**src/rtl/spike_ingress_queue.sv**
```systemverilog
// Spike ingress queue: circular FIFO from host to grid with a registered one-packet-per-cycle output.
// Optional stall watchdog enabled by defining SPIKE_INGRESS_WATCHDOG_EN.
module spike_ingress_queue #(
    parameter int DEPTH       = 4,
    parameter int STALL_LIMIT = 16
) (
    input  logic                     clk,
    input  logic                     rst_n,
    input  logic                     in_valid,
    output logic                     in_ready,
    input  logic [7:0]               in_data_a,
    input  logic [7:0]               in_data_b,
    input  logic                     stall,
    output logic [7:0]               spike_in_data_a,
    output logic [7:0]               spike_in_data_b,
    output logic                     spike_in_valid,
    output logic                     fault_inject,
    output logic [$clog2(DEPTH):0]   occupancy
);

    localparam int PW = $clog2(DEPTH);
    localparam int OW = PW + 1;

    logic [15:0]   mem [DEPTH];
    logic [PW-1:0] wr_ptr;
    logic [PW-1:0] rd_ptr;
    logic          push;
    logic          pop;
    logic [OW-1:0] occ_next;

    assign in_ready = (occupancy < OW'(DEPTH));
    assign push     = in_valid && in_ready;
    // Pop only looks at registered occupancy, so an entry written this edge is never read this edge.
    assign pop      = (occupancy != '0) && (!stall || fault_inject);

    always_comb begin
        occ_next = occupancy;
        if (push && !pop) begin
            occ_next = occupancy + 1'b1;
        end else if (pop && !push) begin
            occ_next = occupancy - 1'b1;
        end
    end

    always_ff @(posedge clk) begin
        if (push) begin
            mem[wr_ptr] <= {in_data_a, in_data_b};
        end
    end

    always_ff @(posedge clk or negedge rst_n) begin
        if (!rst_n) begin
            wr_ptr          <= '0;
            rd_ptr          <= '0;
            occupancy       <= '0;
            spike_in_valid  <= 1'b0;
            spike_in_data_a <= 8'h00;
            spike_in_data_b <= 8'h00;
        end else begin
            occupancy <= occ_next;
            if (push) begin
                wr_ptr <= wr_ptr + 1'b1;
            end
            if (pop) begin
                rd_ptr          <= rd_ptr + 1'b1;
                spike_in_valid  <= 1'b1;
                spike_in_data_a <= mem[rd_ptr][15:8];
                spike_in_data_b <= mem[rd_ptr][7:0];
            end else begin
                spike_in_valid  <= 1'b0;
                spike_in_data_a <= 8'h00;
                spike_in_data_b <= 8'h00;
            end
        end
    end

`ifdef SPIKE_INGRESS_WATCHDOG_EN
    logic [7:0] stall_cnt;
    logic [7:0] stall_cnt_next;

    // Counts consecutive stalled edges while data is waiting; saturates at 255.
    always_comb begin
        stall_cnt_next = 8'd0;
        if (stall && (occupancy != '0)) begin
            stall_cnt_next = (stall_cnt == 8'hFF) ? stall_cnt : stall_cnt + 8'd1;
        end
    end

    always_ff @(posedge clk or negedge rst_n) begin
        if (!rst_n) begin
            stall_cnt    <= 8'd0;
            fault_inject <= 1'b0;
        end else begin
            stall_cnt <= stall_cnt_next;
            if (occ_next == '0) begin
                fault_inject <= 1'b0;
            end else if (stall_cnt_next == 8'(STALL_LIMIT)) begin
                fault_inject <= 1'b1;
            end
        end
    end
`else
    assign fault_inject = 1'b0;
`endif

endmodule

```
**config.mk**
```make
export PLATFORM = asap7
export DESIGN_NAME = spike_ingress_queue
export DESIGN_NICKNAME = d
export VERILOG_FILES = /design/src/rtl/spike_ingress_queue.sv
export SDC_FILE = /design/constraint.sdc
export NUM_CORES = 1
export LEC_CHECK = 0
export BUFFER_PORTS_ARGS = -buffer_cell BUFx2_ASAP7_75t_R
export CAP_MARGIN = 10
export CORE_UTILIZATION = 53
export CORNER = TC
export CTS_BUF_LIST = BUFx2_ASAP7_75t_R
export DETAILED_ROUTE_END_ITERATION = 8
export PLACE_DENSITY = 0.76
export SLEW_MARGIN = 10
export SYNTH_ARGS = -nofsm -noshare
export SYNTH_HDL_FRONTEND = slang
export SYNTH_SLANG_ARGS = --single-unit
```
**constraint.sdc**
```tcl
# times in ps, capacitances in fF
create_clock -name clk -period 380 [get_ports clk]
set_input_delay 19 -clock clk [delete_from_list [all_inputs] [get_ports clk]]
set_output_delay 19 -clock clk [all_outputs]
set_load 0.5 [all_outputs]
```
* Word level (Yosys, flattened, before mapping)
Memories as Yosys holds them, arrays and structs flattened. Index checks and enable logic that the tools add are counted.
Operators by class: order comparisons 1, $add $sub $neg 4, reduce and logical (&&, ||, !) cells 9, muxes and demuxes 7
Operator list (count):
- 8-bit two-way mux | 2
- 3-bit two-way mux | 2
- 2-bit by 1-bit adder with 2-bit output (second input constant) | 2
- 1-bit logical AND | 4
- 3-bit by 1-bit adder with 3-bit output (second input constant) | 1
- 1-bit logical NOT | 3
- 3-bit less-than comparator (second input constant) | 1
- 1-bit two-way mux | 3
- 3-bit nonzero test | 1
- 3-bit by 1-bit subtractor with 3-bit output (second input constant) | 1
- 2-bit nonzero test | 1
Storage, ports and cells: memory bits (writable) 64, word-level logic and storage cells 28, register bits after elaboration 24, memories kept 1, output and inout bits 22
Memories:
- mem | words 4, bits a word 16, read ports 1, clocked after Yosys merged registers in 0, write ports 1, RTL line 24 | logic [15:0] mem [DEPTH];

* Depth between registers and ports, before layout
Gate-level depths: netlist of run 1.
depth after elaboration 6, gate-level depth with buffers 8

* Worst setup path before layout of run 1
Ideal clock, no wire load.
path type register -> register, start point reg occupancy[2], end point reg occupancy[2], arrival 229.4 ps, required time 353.7 ps, setup time 26.3 ps, path slack 124.3 ps, path buffers 2, stages on the path, launching flop included 9, cells stage by stage DFFASRHQNx1 -> BUFx6f -> AND2x2 -> BUFx3 -> NAND2x1 -> FAx1 -> INVx1 -> OR2x2 -> AOI22x1
Between the ends: longest elaborated chain between the ends 5, elaborated cells on any way between the ends 13
Ends and longest elaborated chain:
- from (decl) | RTL line 18 | output logic [$clog2(DEPTH):0] occupancy
- from (signal assigned) | RTL line 60 | occupancy <= occ_next;
- 3-bit less-than comparator or 3-bit nonzero test (tied branches) | RTL line 31, 34
- 1-bit logical AND, on equally long branches | RTL line 32, 34
- 1-bit logical NOT, on equally long branches | RTL line 40, 38
- 1-bit logical AND, on equally long branches | RTL line 40, 38
- 2-bit nonzero test (no source line) or 3-bit two-way mux (tied branches)
Parallel ways exist; a longest one is shown, timed or not. The select of a mux whose other input is x is not followed. A chain may end at the register's enable or synchronous reset.

* Worst setup path after layout of run 1
start point reg wr_ptr[1], end point mem mem[3][10]
RTL lines:
- from (decl) | RTL line 25 | logic [PW-1:0] wr_ptr;
- from (signal assigned) | RTL line 62 | wr_ptr <= wr_ptr + 1'b1;
- to (decl) | RTL line 24
Straight into the memory's write port.

==> results of run 1 <==
## path summary, 6_finish.rpt
path	start	to	slack, ps	cells past startpoint
setup reg to reg	wr_ptr[1]$_DFFE_PN0P_	mem[3][10]$_DFFE_PP_	90	3
max in group asynchronous	rst_n	spike_in_data_a[5]$_DFF_PN0_	336	4
min in group asynchronous	rst_n	occupancy[0]$_DFFE_PN0P_	10	4
hold / removal	in_data_b[0]	mem[2][0]$_DFFE_PP_	5	4
hold reg to reg	mem[1][2]$_DFFE_PP_	mem[1][2]$_DFFE_PP_	64	2
setup / recovery	wr_ptr[1]$_DFFE_PN0P_	mem[3][10]$_DFFE_PP_	90	3
## stage by stage
step           worst slack (ps)  std cells
2_1_floorplan               124        455
3_3_place_gp                107        547
3_5_place_dp                103        547
4_1_cts                    97.8        601
5_1_grt                    84.7        616
6_report                   90.4        616
## flip-flops by register name, indices dropped and copies added (netlist names)
name,count
spike_in_data_b,8
wr_ptr,2
spike_in_valid,1
rd_ptr,2
occupancy,3
mem,64
spike_in_data_a,8
## power breakdown
| group | internal, mW | switching [mW] | leakage, nW |
|---|---|---|---|
| sequential | 0.489 | 0.0705 | 18.6 |
| clock | 0.0329 | 0.0880 | 1.03 |
| combinational | 0.303 | 0.287 | 30.1 |
| total | 0.825 | 0.445 | 49.8 |
## metal layers
metal | vias up | GRT usage, % | share of wire [%]
M5 | 0 | 3.36 | 3.3
M6 | 0 | 0 | 0
M1 | 1617 | - | -
M3 | 262 | 17.3 | 49
M2 | 2213 | 19.8 | 38
M4 | 34 | 2.28 | 9.5
M7 | - | 0 | 0
## layout make-up
class,count,share of cell area (%)
flip-flops and latches,88,41.4
multi-input cells,236,35.8
repair buffers,101,11.2
inverters,75,4.96
well taps,76,3.31
tie cells,25,1.63
clock buffers,11,1.20
clock inverters,4,0.413
## synthesized netlist by cell type, types with 2 or more instances
library cell	count
DFFASRHQNx1	24
XNOR2x2	3
NAND2x1	34
OR4x1	16
AND4x1	16
INVx1	73
BUFx6f	8
NAND2x2	2
NOR2x1	16
AO21x1	28
BUFx2	16
BUFx3	4
OR2x2	3
OA211x2	32
AOI21x1	2
AO21x2	20
AND3x1	17
DFFHQNx1	64
BUFx4f	3
OA21x2	36
## kinds of logic (layout without fill, tap and decap cells)
logic type / after synthesis / in the layout / synth area share, %
compound gates: 122 / 122 / 22.0
flops: 88 / 88 / 47.7
fa+ha+maj: 1 / 1 / 0.351
other cells: 2 / 25 / 0.150
simple gates: 109 / 109 / 17.8
buf+inv: 106 / 191 / 10.9
xor+xnor: 4 / 4 / 1.10
## critical path: stages (launching register included)
cell         delay [ps]
DFFASRHQNx1          97
INVx1                84
AND3x4               63
OA21x2               29
## repair_timing
| item | 4_1_cts | 5_1_grt |
|---|---|---|
| setup buffers | 0 | 0 |
| endpoints found under the hold margin | 76 | 24 |
| hold buffers | 39 | 15 |
| endpoints found under the setup margin | 0 | 0 |
==> out/results.ini, run 1 <==
[floorplanning]
die_area_sq_um = 156
start_util_pct = 54.5
io_pins = 42
fp-row-count = 38
coreArea_sq_um = 107
die_h_um = 12.5
die_w_um = 12.5

[logic_synthesis]
synthFlopType = DFFHQNx1
synth.largest_area_cell = DFFHQNx1
synth_cells = 432
synthTopCellsByArea = DFFHQNx1, DFFASRHQNx1, OA211x2
synth_top_cell_area_share_pct = 32.0
synth_area_per_cell_sq_um = 0.135
async_reset_ff_share_pct = 27.3
synth_warnings = 1
ys_seq_area_share_pct = 47.7
syn-cell-area_sq_um = 58.2
synthDistinctLibCells = 35
synth_seq_cells = 88

[critical_path]
cp_max_fo = 17
arrival_ps = 344
path_class = reg2reg
worstPathRequired_ps = 434
start_kind = register
end_kind = register

[placement]
placed_area_sq_um = 62.0
dp_hpwl_um = 685
port_buffers = 40
place.gp.congestion = 0.546

[cts]
cts_tree = built
clock_latency_ps = 67
clk_pin_slew_ps = 42
htreeDepth = 3
cts_buffer_depth = 2
cts_root_buf = BUFx2
cts_buffers = 9
postCtsResizedCells = 0
cts.sinks = 88

[layout]
final_common_cell = BUFx2
final_cell_mix = BUFx2, INVx1, DFFHQNx1, OA21x2, NAND2x1
areaGrowthSynthToFinish_pct = 15.1
nNetsFinal = 557
layout-drive-gt1-share_pct = 40.7
n_antenna_cell = 0
fill_cells = 563
regArea_sq_um = 27.8
multi_input_area_sq_um = 24.0
final_area_sq_um = 67.0
utilization_pct = 62.7

[detailed_routing]
drtIter0Drc = 85
wl_per_cell_um = 1.78
dr.pass1.iters = 4
ant_nets = 0
via_count = 4126
wl_m4_um = 104
viasPerCell = 6.70
m2Wirelength_um = 418
drcViolationCount = 0
m3_length_um = 538
routed_wl_um = 1100

[sta]
clock_skew_ps = 6.70
worst_pin_slew_ps = 138
slew_headroom_pct = 56.8
tns_ps = 0
holdWs_ps = 4.93
drv_slew = 0
setup_viol = 0
period_share_pct = 76.2
rsz0062_at_grt = no
hold_viol = 0
clock.fmax_mhz = 3450
period_needed_ps = 290

[pwr]
fin_total_pwr_mw = 1.27
vdd_ir_drop_max_uv = 9530
p_per_area_nw_per_um2 = 18900
p_leak_nw = 49.8

[grt]
grt_pass1_wl_um = 1720
grt_max_degree = 67
grt_pass1_vias = 3671
grt.overflow.total = 0
gr-usage-all-layers_pct = 8.71

[min_path]
hp-class = in2reg

[outcome]
status = completed

[run]
cap_viol_max_count = 0

No activity file was read; power rests on OpenSTA's default activity.
==> inputs of run 2 (changes only) <==
--- a/config.mk
+++ b/config.mk
@@ -11,7 +11,7 @@
 export CORNER = TC
 export CTS_BUF_LIST = BUFx2_ASAP7_75t_R
 export DETAILED_ROUTE_END_ITERATION = 8
-export PLACE_DENSITY = 0.76
+export PLACE_DENSITY = 0.79
 export SLEW_MARGIN = 10
 export SYNTH_ARGS = -nofsm -noshare
 export SYNTH_HDL_FRONTEND = slang
==> constraint.sdc (replaced) <==
# times in ps, capacitances in fF
create_clock -name clk -period 250 [get_ports clk]
set_input_delay 12.5 -clock clk [delete_from_list [all_inputs] [get_ports clk]]
set_output_delay 12.5 -clock clk [all_outputs]
set_load 0.5 [all_outputs]
==> run 2 against run 1 <==
Effect of this change: setup slack lost 79 ps; total power grew 56%; utilization grew 0.95 points; first-iteration DRC count grew 80%; die area is the same; sequential cell count is the same; global-route usage grew 0.72 points; largest cell class unchanged; highest routed layer unchanged.
==> out/results.ini, run 2 (same netlist as run 1, synthesis figures left out) <==
[min_path]
hp-class = in2reg

[grt]
grt_pass1_wl_um = 1850  ; +7.6%
grt_pass1_vias = 3943  ; +7.4%
gr-usage-all-layers_pct = 9.43  ; +0.72 points
grt.overflow.total = 0  ; unchanged
grt_max_degree = 43  ; -36%

[layout]
nNetsFinal = 567  ; +1.8%
reg.largest.list = mem: 64 flops, spike_in_data_a: 8 flops, spike_in_data_b: 8 flops
top_register = mem
fill_cells = 567  ; +0.71%
stdcell_count = 627  ; +1.8%
layout-drive-gt1-share_pct = 41.9  ; +1.2 points
areaGrowthSynthToFinish_pct = 16.8
final_cell_mix = BUFx2, INVx1, DFFHQNx1, OA21x2, NAND2x1
final_common_cell = BUFx2
n_antenna_cell = 0  ; unchanged
largest_register_ffs = 64  ; unchanged

[detailed_routing]
routed_wl_um = 1150  ; +4.9%
drtIter0Drc = 153  ; +80%
dr.pass1.iters = 4  ; unchanged
m2Wirelength_um = 408  ; -2.4%
via_count = 4173  ; +1.1%
wl_per_cell_um = 1.84  ; +3.1%
viasPerCell = 6.66  ; -0.64%
ant_nets = 0  ; unchanged
drcViolationCount = 0  ; unchanged
m3_length_um = 585  ; +8.7%
wl_m4_um = 126  ; +21%

[sta]
clock.fmax_mhz = 4190  ; +21%
tns_ps = 0  ; unchanged
holdWs_ps = 3.88  ; -1.04 ps
hold_viol = 0  ; unchanged
worst_pin_slew_ps = 111  ; -27.0 ps
period_share_pct = 95.5  ; +19 points
drv_slew = 0  ; unchanged
rsz0062_at_grt = no
clock_skew_ps = 6.51  ; -0.194 ps
setup_viol = 0  ; unchanged
period_needed_ps = 239  ; -51.0 ps
slew_headroom_pct = 65.2  ; +8.4 points

[floorplanning]
coreArea_sq_um = 107  ; unchanged
die_w_um = 12.5  ; unchanged
die_h_um = 12.5  ; unchanged
fp-row-count = 38  ; unchanged
die_area_sq_um = 156  ; unchanged
io_pins = 42  ; unchanged
start_util_pct = 54.5  ; unchanged

[critical_path]
crit_chain = AO21x1 -> NAND2x1 -> FAx1 -> INVx1 -> OR2x2 -> AOI22x1
critical_path.max_stage_delay_ps = 81  ; -15 ps
worstPathRequired_ps = 301  ; -134 ps
end_kind = register
worst-path-buf-inv = 1  ; unchanged
start_kind = register
path_class = reg2reg
cp_max_fo = 4  ; -13
crit_family = flip-flops
arrival_ps = 289  ; -54 ps
slowest_stage = DFFASRHQNx1

[pwr]
p_leak_nw = 51.4  ; +3.2%
p_seq_share_pct = 42.8  ; -1.3 points
vdd_ir_drop_max_uv = 8540  ; -10%
p_sw_share_pct = 34.9  ; -0.15 points
switchingPower_uw = 692  ; +56%
clkPwrFrac_pct = 9.5  ; about the same
p_int_mw = 1.29  ; +57%
p_per_area_nw_per_um2 = 29200  ; +54%
p_comb_share_pct = 47.7  ; +1.3 points

[cts]
cts_buffer_depth = 2  ; unchanged
cts.sinks = 88  ; unchanged
clock_latency_ps = 67  ; about the same
cts_buffers = 9  ; unchanged
cts_root_buf = BUFx2
htreeDepth = 3  ; unchanged
clk_pin_slew_ps = 40  ; -2 ps
cts_tree = built

[placement]
dp.cells = 558  ; +2.0%
port_buffers = 40  ; unchanged
dp_hpwl_um = 727  ; +6.1%
place.gp.congestion = 0.553  ; +1.2%

[outcome]
status = completed

[run]
cap_viol_max_count = 0  ; unchanged

run 2: worst reg2reg max path: stages, from the launching register on:
cell         delay (ps)
DFFASRHQNx1          81
AO21x1               36
NAND2x1              18
FAx1                 35
INVx1                14
OR2x2                25
AOI22x1              14
run 2: area by class of cell:
| cell class | instances | area, sq um | area share, % |
|---|---|---|---|
| timing repair buffer | 111 | 8.43 | 12.4 |
| clock buffer | 12 | 0.875 | 1.29 |
| inverter | 75 | 3.32 | 4.89 |
| multi-input combinational | 236 | 24.1 | 35.4 |
| sequential | 88 | 27.8 | 40.8 |
| clock inverter | 4 | 0.262 | 0.386 |
| tap | 76 | 2.22 | 3.26 |
| tie | 25 | 1.09 | 1.61 |
run 2: power groups by stage:
stage	Sequential, mW	Clock [mW]	Combinational [mW]
detailed placement	0.870	0	0.900
floorplan	0.858	0	0.798
finish	0.848	0.188	0.947
CTS	0.849	0.190	0.935
global placement	0.867	0	0.889
global route	0.859	0.201	0.992
run 2: what timing repair did:
action / CTS / global route
hold buffers: 47 / 5
endpoints found under the setup margin: 0 / 10
hold endpoints to repair: 92 / 5
setup buffers: 0 / 1
resized for setup: 0 / 0
run 2: worst paths after layout:
check                                         startpoint                           end  slack, ps  cells past startpoint
max in group asynchronous                          rst_n  spike_in_data_b[2]$_DFF_PN0_        213                      4
worst max-delay path            occupancy[1]$_DFFE_PN0P_      occupancy[2]$_DFFE_PN0P_         11                      6
min in group asynchronous                          rst_n  spike_in_data_a[1]$_DFF_PN0_          5                      4
worst min-delay path                        in_data_b[6]           mem[0][6]$_DFFE_PP_          4                      4
worst min register to register       mem[1][0]$_DFFE_PP_           mem[1][0]$_DFFE_PP_         64                      2
worst max register to register  occupancy[1]$_DFFE_PN0P_      occupancy[2]$_DFFE_PN0P_         11                      6
run 2: layer usage:
layer / global-route usage (%) / share of wire (%) / vias to the layer above
M7: 0 / 0 / -
M6: 0 / 0 / 0
M5: 2.95 / 2.8 / 0
M4: 2.25 / 11 / 36
M3: 19.8 / 51 / 249
M2: 20.9 / 35 / 2250
M1: - / - / 1638
run 2: metrics by stage:
stage	setup slack [ps]	util, %	area (sq um)	total power, mW
finish	11.4	63.6	68.0	1.98
detailed placement	12.3	58.9	63.0	1.77
floorplan	2.77	-	59.4	1.66
global placement	14.1	58.9	63.0	1.76
global route	1.66	63.6	68.0	2.05
CTS	5.41	63.2	67.6	1.97
